$ cat config.mk
export PLATFORM = asap7
export DESIGN_NAME = operand_loader
export DESIGN_NICKNAME = d
export VERILOG_FILES = /design/src/rtl/operand_loader.sv
export SDC_FILE = /design/constraint.sdc
export NUM_CORES = 1
export LEC_CHECK = 0
export BUFFER_PORTS_ARGS = -buffer_cell BUFx2_ASAP7_75t_R
export CAP_MARGIN = 20
export CORE_MARGIN = 1.2
export CORE_UTILIZATION = 30
export CORNER = WC
export DETAILED_ROUTE_END_ITERATION = 7
export PLACE_DENSITY = 0.6
export SKIP_CTS_REPAIR_TIMING = 1
export SYNTH_ARGS = -nofsm -noshare
export SYNTH_HDL_FRONTEND = slang
export SYNTH_SLANG_ARGS = --single-unit
export TNS_END_PERCENT = 50
$ cat constraint.sdc
# times in ps, capacitances in fF
create_clock -name clk -period 900 [get_ports clk]
set_input_delay 90 -clock clk [delete_from_list [all_inputs] [get_ports clk]]
set_output_delay 90 -clock clk [all_outputs]
set_load 1 [all_outputs]
$ cat src/rtl/operand_loader.sv
// ALU input stage: conditions three push-buttons and loads A, B and OP from the switch bus in strict order.
// Optional per-button debouncer enabled by defining OPERAND_LOADER_DEBOUNCE_EN.
module operand_loader #(
   parameter int NBITS           = 8,
   parameter int COD_OP          = 6,
   parameter int DEBOUNCE_CYCLES = 1000000
) (
   input  logic              clk,
   input  logic              reset,
   input  logic [2:0]        pulsador,
   input  logic [NBITS-1:0]  entrada,
   output logic [NBITS-1:0]  operando_A,
   output logic [NBITS-1:0]  operando_B,
   output logic [COD_OP-1:0] cod_operacion,
   output logic              operandos_validos,
   output logic              carga_completa,
   output logic [1:0]        estado
);

   typedef enum logic [1:0] {
      S_WAIT_A  = 2'd0,
      S_WAIT_B  = 2'd1,
      S_WAIT_OP = 2'd2,
      S_DONE    = 2'd3
   } state_t;

   state_t     state, state_nx;
   logic [2:0] sync1, sync2, db, db_q, ld;
   logic       ld_a, ld_b, ld_op;

   always_ff @(posedge clk or posedge reset) begin
      if (reset) begin
         sync1 <= '0;
         sync2 <= '0;
         db_q  <= '0;
      end else begin
         sync1 <= pulsador;
         sync2 <= sync1;
         db_q  <= db;
      end
   end

`ifdef OPERAND_LOADER_DEBOUNCE_EN
   localparam int CW = $clog2(DEBOUNCE_CYCLES);
   logic [2:0][CW-1:0] cnt;

   // db only flips after DEBOUNCE_CYCLES consecutive cycles of disagreement with sync2
   always_ff @(posedge clk or posedge reset) begin
      if (reset) begin
         db  <= '0;
         cnt <= '0;
      end else begin
         for (int i = 0; i < 3; i++) begin
            if (sync2[i] == db[i]) begin
               cnt[i] <= '0;
            end else if (cnt[i] == CW'(DEBOUNCE_CYCLES - 1)) begin
               db[i]  <= ~db[i];
               cnt[i] <= '0;
            end else begin
               cnt[i] <= cnt[i] + CW'(1);
            end
         end
      end
   end
`else
   assign db = sync2;
`endif

   assign ld = db & ~db_q;

   always_comb begin
      state_nx = state;
      ld_a     = 1'b0;
      ld_b     = 1'b0;
      ld_op    = 1'b0;
      case (state)
         S_WAIT_A, S_DONE: if (ld[0]) begin ld_a  = 1'b1; state_nx = S_WAIT_B;  end
         S_WAIT_B:         if (ld[1]) begin ld_b  = 1'b1; state_nx = S_WAIT_OP; end
         S_WAIT_OP:        if (ld[2]) begin ld_op = 1'b1; state_nx = S_DONE;    end
         default:          state_nx = S_WAIT_A;
      endcase
   end

   always_ff @(posedge clk or posedge reset) begin
      if (reset) begin
         state          <= S_WAIT_A;
         operando_A     <= '0;
         operando_B     <= '0;
         cod_operacion  <= '0;
         carga_completa <= 1'b0;
      end else begin
         state          <= state_nx;
         carga_completa <= ld_op;
         if (ld_a)  operando_A    <= entrada;
         if (ld_b)  operando_B    <= entrada;
         if (ld_op) cod_operacion <= entrada[COD_OP-1:0];
      end
   end

   assign operandos_validos = (state == S_DONE);
   assign estado            = state;

endmodule

==> results.md, run 1 <==
- The worst setup margin is roughly 450 ps.
- In this run the critical register-to-register path is captured at cod_operacion[5].
- Clock tree synthesis found a total of 34 sinks.
- The mapped cell area is roughly 21 um2.
- The first routing iteration left 24 violations.
- The number of max-slew violations in the final report is 0.
- The number of instances in the synthesized netlist is 132.
- In this run the core area contains 30 standard-cell rows.
- The number of port buffers is 38.
- The total M4 wirelength after detailed routing is 47 um.
- The net load switching power is 0.0438 mW.
- In the finished design, the share of the clock period the worst path needs comes to 0.505.
- The share of synthesized area in the top cell type comes to 0.608.
- The clock reaches the later pin of the worst-skew pair after 76 ps.
- The cell type of the slowest stage on the worst timing path is DFFASRHQNx1.
- For this run, the top clock speed supported by timing is 2200 MHz.
- In this run the horizontal extent of the chip is about 11 um.
- Detailed placement finished with a half-perimeter wire length of 315 um.
- Across every metal layer, demand over resource in global routing totals 0.0460.
- The startpoint of the worst setup timing path is estado[1].
- The setup path with the least slack is of type reg2out.
- The number of fillers in the final layout is roughly 370.
- The via count of the first global-routing pass was about 1400.
- The worst setup path is launched from a flip-flop.
- The post-route core utilization is 0.407.
- The static leakage is 215 nW.
- For this block, wires on M2 add up to approximately 150 um.
- The worst-case headroom to the max-slew limit is 0.292.
- The critical path goes through INVx1 -> BUFx2.
- The die is 10.8 um tall.
- In this run the power density over the cells is 5040 mW/mm2.
- OpenSTA, run right after detailed placement, puts the worst setup slack at 506 ps.
- The number of buffers and inverters on the critical path is 2.
- The routed wire length is 407 um.
- The count of nets left with antenna violations once routing finished came out at 0.
- The total CTS buffers is 5.
- The cell family contributing the most delay on the critical path is flip-flops.
- The peak fanout along the critical path is 12.
- Routability-driven placement finished with a final weighted congestion of 0.525.
- Of the total power, the clock network draws 0.165.
- The instance count on the critical path is 2.
- Measured in cells, the most critical reg-to-reg path has a length of 3.
- The longest clock path from root to sink contains 2 buffers.
- The last element of the critical path is estado[1].
- The number of non-filler instances in the completed layout is 264.
- The routed length on M3 is approximately 190 um.
- The number of warnings issued by yosys is 1.
- Across the run, the number of max-cap violations was 0.
- At the pin with the least slew margin, the transition time is 227 ps.
- After detailed routing, the average wire length per cell comes to between 1.5 and 2 um.
- In the final timing run, aggregate negative setup slack is 0 ps.
- The path type of the worst min-delay path is in2reg.
- The worst setup path is captured at a primary output.
- The worst path arrival time is between 300 and 400 ps.
- VDD sags by at most 0.00107 V.
- Final hold analysis gives a worst-case slack of 8.09 ps.
- The number of H-tree levels is 2.
- Setup repair after global routing left no endpoint under its margin.
- The count of distinct cell types in the synthesized netlist is 16.
- Of the total power, registers draw 0.432.
- By area the synthesized netlist is led by DFFASRHQNx1, OA21x2, OR5x1.
- Entering global routing, the biggest net connects 35 pins.
- The share of total power consumed by net switching is 0.317.
- The flow ran to the end, and the final reports show no timing, DRC or antenna violations.
- Setup violations remaining at the end of the flow were counted as 0.
- In the final design database the tool counted between 200 and 250 nets.
- The highest cell delay on the worst timing path is 148 ps.
- The first TritonRoute pass finished after 2 iterations.
- For the worst setup path, the data required time is roughly 800 ps.
- TritonCTS built the clock tree.
- The placeable core area is 67.4 um2.
- The average size of a mapped cell is 0.160 um2.
- The time the worst path needs with I/O delays and setup is 455 ps.
- The number of endpoints with negative hold slack in the final report is 0.
- The clock-pin slew on the worst setup and hold paths is 45 ps.
- The setup check on the worst reg-to-reg path leaves a slack of between 400 and 500 ps.
- For this block, the via count after detailed routing is 1444.
- The area growth from synthesis to final layout is 29.5%.
- The post-synthesis register bit count is 34.
- For this run, the register share of the synthesized area comes to 0.608.
- The tree is rooted in a BUFx2.
- The placed cell count is between 200 and 300.
- In the final layout, the share of cells above drive strength 1 is 0.377.
- The total I/O pin count is 39.
- The number of remaining DRC errors is 0.
- The leading area contributor after synthesis is DFFASRHQNx1.
- The internal portion of the total power is ~0.094 mW.
- The first global-routing pass estimated between 600 and 700 um of wire.
- The logic gate share of total power is 0.402.
- The number of inserted diodes is 0.
- The worst register-to-register path begins at estado[1].
- In the routed layout, each cell is associated on average with a via count of 5.47.
- The die footprint is between 100 and 150 um2.
- The setup skew after layout is 6.92 ps.
- For this run the aggregate overflow at the end of global routing stands at 0.
- The starting density of the core is 0.315.
-- sequential cells by signal, indices dropped and copies added, names as in the netlist --
signal,flops
carga_completa,1
cod_operacion,6
db,3
db_q,3
estado,2
operando_A,8
operando_B,8
sync1,3
-- cells in the mapped netlist --
cell type and count:
NOR3x2 1, OR4x1 9, XOR2x2 1, TIEHIx1 1, BUFx2 4, OA211x2 2, NOR2x1 1, AND4x1 2
AND3x1 1, OA21x2 23, DFFASRHQNx1 34, NOR3x1 1, OR5x1 14, INVx2 3, INVx1 32, BUFx3 3
-- cell usage in the layout, fill, tap and decap left out, drive strengths merged --
master and n:
AND3 1, AND4 2, BUF 46, DFFASRHQN 34, INV 35, NOR2 1
NOR3 2, OA21 23, OA211 2, OR4 9, OR5 14, TIEHI 34
XOR2 1
-- through the flow --
stage,power [mW],area (um2)
6_report,0.138,27.4
4_1_cts,0.140,27.4
3_3_place_gp,0.117,26.6
3_5_place_dp,0.117,26.6
2_1_floorplan,0.0992,22.6
5_1_grt,0.145,27.4
-- layer usage --
layer,part of all wire,track usage,up-vias
M1,-,-,553
M3,0.46,0.0825,79
M7,0,0,-
M4,0.12,0.0276,25
M5,0.044,0.0195,0
M2,0.37,0.0978,787
M6,0,0,0
-- cell families (layout without fill, tap and decap cells) --
kind of cell	count (synthesis)	count (layout)	share of synthesized area
flip-flops	34	34	0.608
XOR/XNOR	1	1	0.00757
AO/OA/AOI/OAI	25	25	0.122
AND/OR/NAND/NOR	29	29	0.160
other	1	34	0.00206
buffers and inverters	42	81	0.100
-- power by group through the flow --
| stage | Clock (mW) | Sequential, mW | Combinational, mW |
|---|---|---|---|
| floorplan | 0 | 0.0583 | 0.0409 |
| global placement | 0 | 0.0607 | 0.0562 |
| detailed placement | 0 | 0.0609 | 0.0564 |
| CTS | 0.0232 | 0.0598 | 0.0567 |
| global route | 0.0242 | 0.0607 | 0.0597 |
| finish | 0.0228 | 0.0598 | 0.0556 |
-- area by class of cell --
| class | count | area, um2 | area share |
|---|---|---|---|
| tie cells | 34 | 1.49 | 0.0542 |
| clock buffers | 8 | 0.816 | 0.0298 |
| flip-flops and latches | 34 | 12.9 | 0.470 |
| repair buffers | 38 | 2.77 | 0.101 |
| multi-input cells | 55 | 6.12 | 0.223 |
| well taps | 60 | 1.75 | 0.0638 |
| inverters | 35 | 1.59 | 0.0579 |
-- how the worst min path moves through the flow --
stage / from / endpoint / slack, ps / cells after the start
final: pulsador[0] / sync1[0] / 8 / 1
after global routing: pulsador[0] / sync1[0] / 0.2 / 1
after CTS: pulsador[0] / sync1[0] / 4 / 1
after detailed placement: sync1[1] / db[1] / 68 / 1
after global placement: sync1[0] / db[0] / 68 / 1
after floorplan: sync1[0] / db[0] / 67 / 1
Note: power is estimated with default switching activity, not from simulation.
==> run 2: changes to the inputs <==
==> constraint.sdc (replaced) <==
# times in ps, capacitances in fF
create_clock -name clk -period 440 [get_ports clk]
set_input_delay 44 -clock clk [delete_from_list [all_inputs] [get_ports clk]]
set_output_delay 44 -clock clk [all_outputs]
set_load 1 [all_outputs]
==> run 2 against run 1 <==
  * Power grew 110%
  * Sequential share of layout area is 0.98 points lower
  * Critical path depth up 1
  * Via count is 2.5% higher
  * Critical path type unchanged
  * Largest cell class unchanged
==> results.md, run 2 (synthesis results as in run 1) <==
- The flow ran to the end, and the final reports show no timing, DRC or antenna violations.
- The routed wire length is 410 um (+0.74%).
- The most frequent standard cell in the layout excluding fill and tap cells is BUFx2.
- The die boundary width is 10.8 um (unchanged).
- The number of rows created at floorplan came to 30 (unchanged).
- The area growth from synthesis to final layout is 32.2%.
- The static leakage came to 223 nW (+3.7%).
- The final number of setup-violating endpoints is 0 (unchanged).
- The number of non-filler instances in the completed layout is 272 (+3.0%).
- The clock-pin slew on the worst setup and hold paths is 47 ps (+2 ps).
- The startpoint of the worst setup timing path is estado[1].
- The reg-to-reg setup timing slack is 68 ps (-428 ps).
- The number of inserted diodes came to 0 (unchanged).
- The post-detailed-route via-to-cell ratio is 5.44 (-0.52%).
- The number of H-tree levels came to 2 (unchanged).
- The transition time of the tightest slew-check pin is 220 ps (-6.11 ps).
- TritonCTS built the clock tree.
- The largest net degree at the start of global routing was 35 (unchanged).
- Derived from the worst setup path, the maximum achievable clock frequency is around 2500 MHz.
- The total CTS buffers is 5 (unchanged).
- The fraction of layout instances using a drive strength above 1 is 0.401 (+0.0235).
- The antenna violation net count after detailed routing is 0 (unchanged).
- The kind of launch point of the worst setup path is a flip-flop.
- The vias after detailed routing is 1480 (+2.5%).
- The worst-skew pair later-pin latency is 75 ps (about the same).
- The beginning of the worst register-to-register path is estado[0].
- Setup repair after global routing left no endpoint under its margin.
- The number of sinks on the clock net is 34 (unchanged).
- The worst path arrival time is 356 ps (-9 ps).
- The via count of the first global-routing pass is 1344 (-0.88%).
- The placed cell count is 258 (+0.78%).
- The number of iterations in the first detailed-routing pass came to 2 (unchanged).
- The worst path required time is 396 ps (-414 ps).
- The most critical setup path has its endpoint at estado[1].
- The starting density of the core is 0.315 (unchanged).
- The type of element capturing the critical path is a primary output.
- The count of maximum capacitance violations came to 0 (unchanged).
- The remaining global-route overflow is 0 (unchanged).
- The min-delay analysis places its worst path in the category in2async.
- The setup TNS after final layout is 0 ps (unchanged).
- The destination of the worst register-to-register timing path is operando_B[1].
- The share of the clock period used by the worst path after layout is 0.909.
- The violation count after the first detailed-route iteration is 11 (-54%).
- In the final layout, the registers with the most flip-flops are operando_A (8), operando_B (8), cod_operacion (6).
- The number of port buffers is 38 (unchanged).
- The setup skew after layout came to 6.72 ps (-0.195 ps).
- The depth of the worst register-to-register path came to 3 (unchanged).
- The number of endpoints with negative hold slack in the final report came to 0 (unchanged).
- The number of fillers in the final layout is 377 (+0.80%).
- The kind of critical path is reg2out.
- The number of nets at the end of the flow is 224 (+3.7%).
- The clock period could shrink to about 400 ps.
- The placed wire-length estimate came to 314 um (-0.41%).
- The routability congestion estimate from global placement was 0.508 (-3.3%).
- In the layout the commonest cells are BUFx2, DFFASRHQNx1, TIEHIx1.
- The worst-case headroom to the max-slew limit is 0.311 (+0.0191).
- The maximum clock insertion buffer count is 2 (unchanged).
- The power density over cell area is 10200 mW/mm2 (+100%).
- The y dimension of the die is 10.8 um (unchanged).
- The maximum resistive drop on vdd is 0.00206 V (+92%).
- The peak fanout along the critical path is 12 (unchanged).
- The total I/O pin count is 39 (unchanged).
- The tree is rooted in a BUFx2.
- The number of remaining DRC errors is 0 (unchanged).
- The average detailed-routed wire length per instance is 1.51 um (-2.2%).
- The global router's overall resource usage is 0.0449 (-0.00111).
- The placeable core area is 67.4 um2 (unchanged).
- The die footprint was 117 um2 (unchanged).
- The number of max-slew violations in the final report came to 0 (unchanged).
- The first-pass GRT wire length came to 642 um (-2.3%).
[run 2: changes by cell type in the layout (fill, tap and decap cells not counted)]
cell | before | now
BUFx2 | 44 | 52
[run 2: power by group]
group	internal, mW	total (mW)	switching, mW	leakage (nW)
combinational	0.0623	0.117	0.0543	122
sequential	0.108	0.121	0.0130	87.7
clock	0.0242	0.0466	0.0224	13.2
[run 2: worst min path at each step]
stage | endpoint | startpoint
2_1_floorplan | sync1[0] | pulsador[0]
3_3_place_gp | sync1[0] | pulsador[0]
3_5_place_dp | sync1[0] | pulsador[0]
4_1_cts | sync1[0] | pulsador[0]
5_1_grt | sync1[0] | pulsador[0]
6_report | sync1[2] | reset
[run 2: critical path, stage by stage (launching register included)]
cell and delay [ps]:
DFFASRHQNx1 149, INVx1 36, BUFx2 54, BUFx2 39
[run 2: cell type report]
| type | instances | area [um2] | area share |
|---|---|---|---|
| flip-flops and latches | 34 | 12.9 | 0.460 |
| multi-input cells | 55 | 6.12 | 0.219 |
| repair buffers | 46 | 3.35 | 0.120 |
| well taps | 60 | 1.75 | 0.0625 |
| inverters | 35 | 1.59 | 0.0567 |
| tie cells | 34 | 1.49 | 0.0531 |
| clock buffers | 8 | 0.816 | 0.0292 |
[run 2: layer usage]
layer  part of all wire  wire length [um]  GRT usage  vias up
M5                0.059                24     0.0246        0
M3                 0.45               184     0.0773       79
M1                    -                 -          -      569
M2                 0.38               157     0.0999      805
M7                    0                 0          0        -
M6                    0                 0          0        0
M4                 0.10                43     0.0209       27
[run 2: metrics by stage]
stage | hold WS [ps] | instance area, um2 | setup WS, ps | total power, mW | utilization
2_1_floorplan | 25.1 | 22.6 | 132 | 0.203 | -
3_5_place_dp | 50.9 | 26.8 | 75.7 | 0.242 | 0.397
4_1_cts | -40.8 | 27.6 | 37.3 | 0.287 | 0.409
6_report | 13.8 | 28.0 | 40.3 | 0.285 | 0.416
5_1_grt | 6.37 | 28.0 | 22.0 | 0.298 | 0.416
3_3_place_gp | 50.7 | 26.8 | 83.5 | 0.241 | 0.397
==> run 3: changes to the inputs <==
--- a/config.mk
+++ b/config.mk
@@ -6,12 +6,12 @@
 export NUM_CORES = 1
 export LEC_CHECK = 0
 export BUFFER_PORTS_ARGS = -buffer_cell BUFx2_ASAP7_75t_R
-export CAP_MARGIN = 20
 export CORE_MARGIN = 1.2
-export CORE_UTILIZATION = 30
+export CORE_UTILIZATION = 53
 export CORNER = WC
 export DETAILED_ROUTE_END_ITERATION = 7
-export PLACE_DENSITY = 0.6
+export PLACE_DENSITY = 0.89
+export RECOVER_POWER = 100
 export SKIP_CTS_REPAIR_TIMING = 1
 export SYNTH_ARGS = -nofsm -noshare
 export SYNTH_HDL_FRONTEND = slang
==> run 3 against run 2 <==
  * The flow now finishes with violations (slew limit)
  * Clock skew down 0.36 ps
  * Utilization up 32 points
  * Final area down 2.3%
  * Critical path depth unchanged
  * Global-route usage up 2.5 points
  * Clock-buffer cell count unchanged
  * Routed wire length down 2.2%
  * Sequential share of layout area up 1.1 points
  * Combinational power about the same
  * Via count up 1.4%
  * First-iteration DRC count up 9.1%
  * Clock power about the same
==> results.md, run 3 (synthesis results as in run 1) <==
- The flow ran to the end, but the final reports show violations.
- The final reports fail on slew limit.
- The share of the clock period used by the worst path after layout came to 0.899 (-0.00924).
- The TritonCTS clock tree is done.
- The placed wire-length estimate was 312 um (-0.67%).
- The number of remaining DRC errors is 0 (unchanged).
- The number of rows created at floorplan is 22 (-27%).
- The depth of the worst register-to-register path came to 3 (unchanged).
- The setup skew after layout is 6.36 ps (-0.360 ps).
- The static leakage is 221 nW (-1.1%).
- The average detailed-routed wire length per instance came to 1.57 um (+3.9%).
- The fraction of layout instances using a drive strength above 1 was 0.382 (-0.0189).
- The number of H-tree levels was 2 (unchanged).
- The reg-to-reg setup timing slack is 69 ps (about the same).
- The antenna violation net count after detailed routing is 0 (unchanged).
- The placeable core area is 37.2 um2 (-45%).
- The peak fanout along the critical path is 12 (unchanged).
- The beginning of the worst register-to-register path is estado[1].
- Among cell families on the critical path, the largest total delay comes from flip-flops.
- The cell seen most often among critical-path stages is BUFx2.
- The critical path is of the reg2out type.
- The post-placement setup slack was 96.8 ps (+21.1 ps).
- In this run the most critical hold path is launched from pulsador[2].
- The setup TNS after final layout is 0 ps (unchanged).
- The number of iterations in the first detailed-routing pass is 2 (unchanged).
- The maximum resistive drop on vdd is 0.00306 V (+49%).
- The routed wire length is 401 um (-2.2%).
- The highest cell delay on the worst timing path is 147 ps (-2 ps).
- The count of maximum capacitance violations is 0 (unchanged).
- On the critical path, the stage with the largest delay is an instance of DFFASRHQNx1.
- Setup repair after global routing left no endpoint under its margin.
- The critical path goes through INVx1 -> BUFx2 -> BUFx2.
- The top cell types in the final layout, fill and taps aside, are BUFx2, INVx1, DFFASRHQNx1, TIEHIx1, OA21x2.
- The clock-pin slew on the worst setup and hold paths is 45 ps (-2 ps).
- The number of inserted diodes came to 0 (unchanged).
- The CTS root buffer is BUFx2.
- The total power draw is 0.284 mW (about the same).
- The number of endpoints with negative hold slack in the final report is 0 (unchanged).
- The total CTS buffers is 5 (unchanged).
- The worst path arrival time came to 352 ps (-4 ps).
- The die footprint is 76.1 um2 (-35%).
- The endpoint of the worst hold path is sync1[2].
- The instance count on the critical path is 3 (unchanged).
- The worst-skew pair later-pin latency is 76 ps (about the same).
- Leaving out fill and tap cells, the most frequent cell in the layout is BUFx2.
- The first-pass GRT wire length is 674 um (+5.0%).
- The routability congestion estimate from global placement was 0.505 (-0.53%).
- The path type of the worst min-delay path is in2reg.
- The final number of setup-violating endpoints is 0 (unchanged).
- The largest net degree at the start of global routing came to 35 (unchanged).
- The vias after detailed routing is 1501 (+1.4%).
- The worst register-to-register path ends at operando_A[1].
- The worst setup path is launched from a flip-flop.
- The number of max-slew violations in the final report came to 35 (+35).
- The remaining global-route overflow is 0 (unchanged).
- The time the worst path needs with I/O delays and setup is 396 ps (-4.06 ps).
- The worst-case headroom to the max-slew limit was -0.329 (-0.641).
- The power density over cell area is 10400 mW/mm2 (+2.2%).
- The maximum clock frequency is 2530 MHz (+1.0%).
- The transition time of the tightest slew-check pin is 425 ps (+205 ps).
- The maximum clock insertion buffer count is 2 (unchanged).
- Along the worst hold path, the cell count comes to 3.
- The violation count after the first detailed-route iteration came to 12 (+1).
- The number of sinks on the clock net is 34 (unchanged).
- The starting density of the core is 0.569 (+0.255).
- The y dimension of the die is 8.72 um (-19%).
- Relative to the synthesized area, the layout overhead comes to 29.2%.
- The worst setup margin is 44.3 ps (+4.06 ps).
- The worst setup path is captured at a primary output.
- The total I/O pin count came to 39 (unchanged).
- The number of buffers and inverters on the critical path was 3 (unchanged).
- The die boundary width was 8.72 um (-19%).
- The number of nets at the end of the flow is 224 (unchanged).
- The post-detailed-route via-to-cell ratio is 5.86 (+7.8%).
- The via count of the first global-routing pass was 1479 (+10%).
- The number of port buffers is 38 (unchanged).
- The worst path required time was 396 ps (about the same).
- The largest registers in the layout are operando_A (8), operando_B (8), cod_operacion (6).
- The global router's overall resource usage came to 0.0700 (+0.0251).
-- run 3: worst max path at each step --
| stage | slack, ps | to | from |
|---|---|---|---|
| 2_1_floorplan | 132 | operando_B[0] | estado[0] |
| 3_3_place_gp | 105 | estado[0] | estado[1] |
| 3_5_place_dp | 97 | estado[0] | estado[1] |
| 4_1_cts | 42 | estado[1] | estado[1] |
| 5_1_grt | 22 | estado[1] | estado[1] |
| 6_report | 44 | estado[1] | estado[1] |
-- run 3: cell type report --
type / count / area (um2)
sequential: 34 / 12.9
clock buffer: 8 / 0.816
timing repair buffer: 46 / 3.35
tap: 44 / 1.28
fill: 189 / 9.84
inverter: 35 / 1.55
tie: 34 / 1.49
multi-input combinational: 55 / 5.99
-- run 3: through the flow --
step / util / area, um2 / hold slack (ps) / instances
final: 0.736 / 27.4 / 13.3 / 256
after global routing: 0.736 / 27.4 / 4.80 / 256
after CTS: 0.728 / 27.1 / -41.9 / 250
after detailed placement: 0.707 / 26.3 / 50.9 / 242
after global placement: 0.707 / 26.3 / 50.7 / 242
after floorplan: - / 22.6 / 25.1 / 165
-- run 3: layer usage --
layer / global-route usage / vias to the layer above / part of all wire / wire, um
M1: - / 570 / - / -
M2: 0.141 / 800 / 0.34 / 137
M3: 0.136 / 109 / 0.50 / 199
M4: 0.0399 / 22 / 0.11 / 46
M5: 0.0288 / 0 / 0.045 / 18
M6: 0 / 0 / 0 / 0
M7: 0 / - / 0 / 0
-- run 3: worst reg2reg max path, stage by stage, from the launching register on --
cell and delay [ps]:
DFFASRHQNx1 147, XOR2x2 84, NOR3x1 59, OA21x2 54
-- run 3: power by group --
group	switching (mW)	internal (mW)
registers	0.0123	0.108
clock network	0.0224	0.0241
logic	0.0552	0.0617
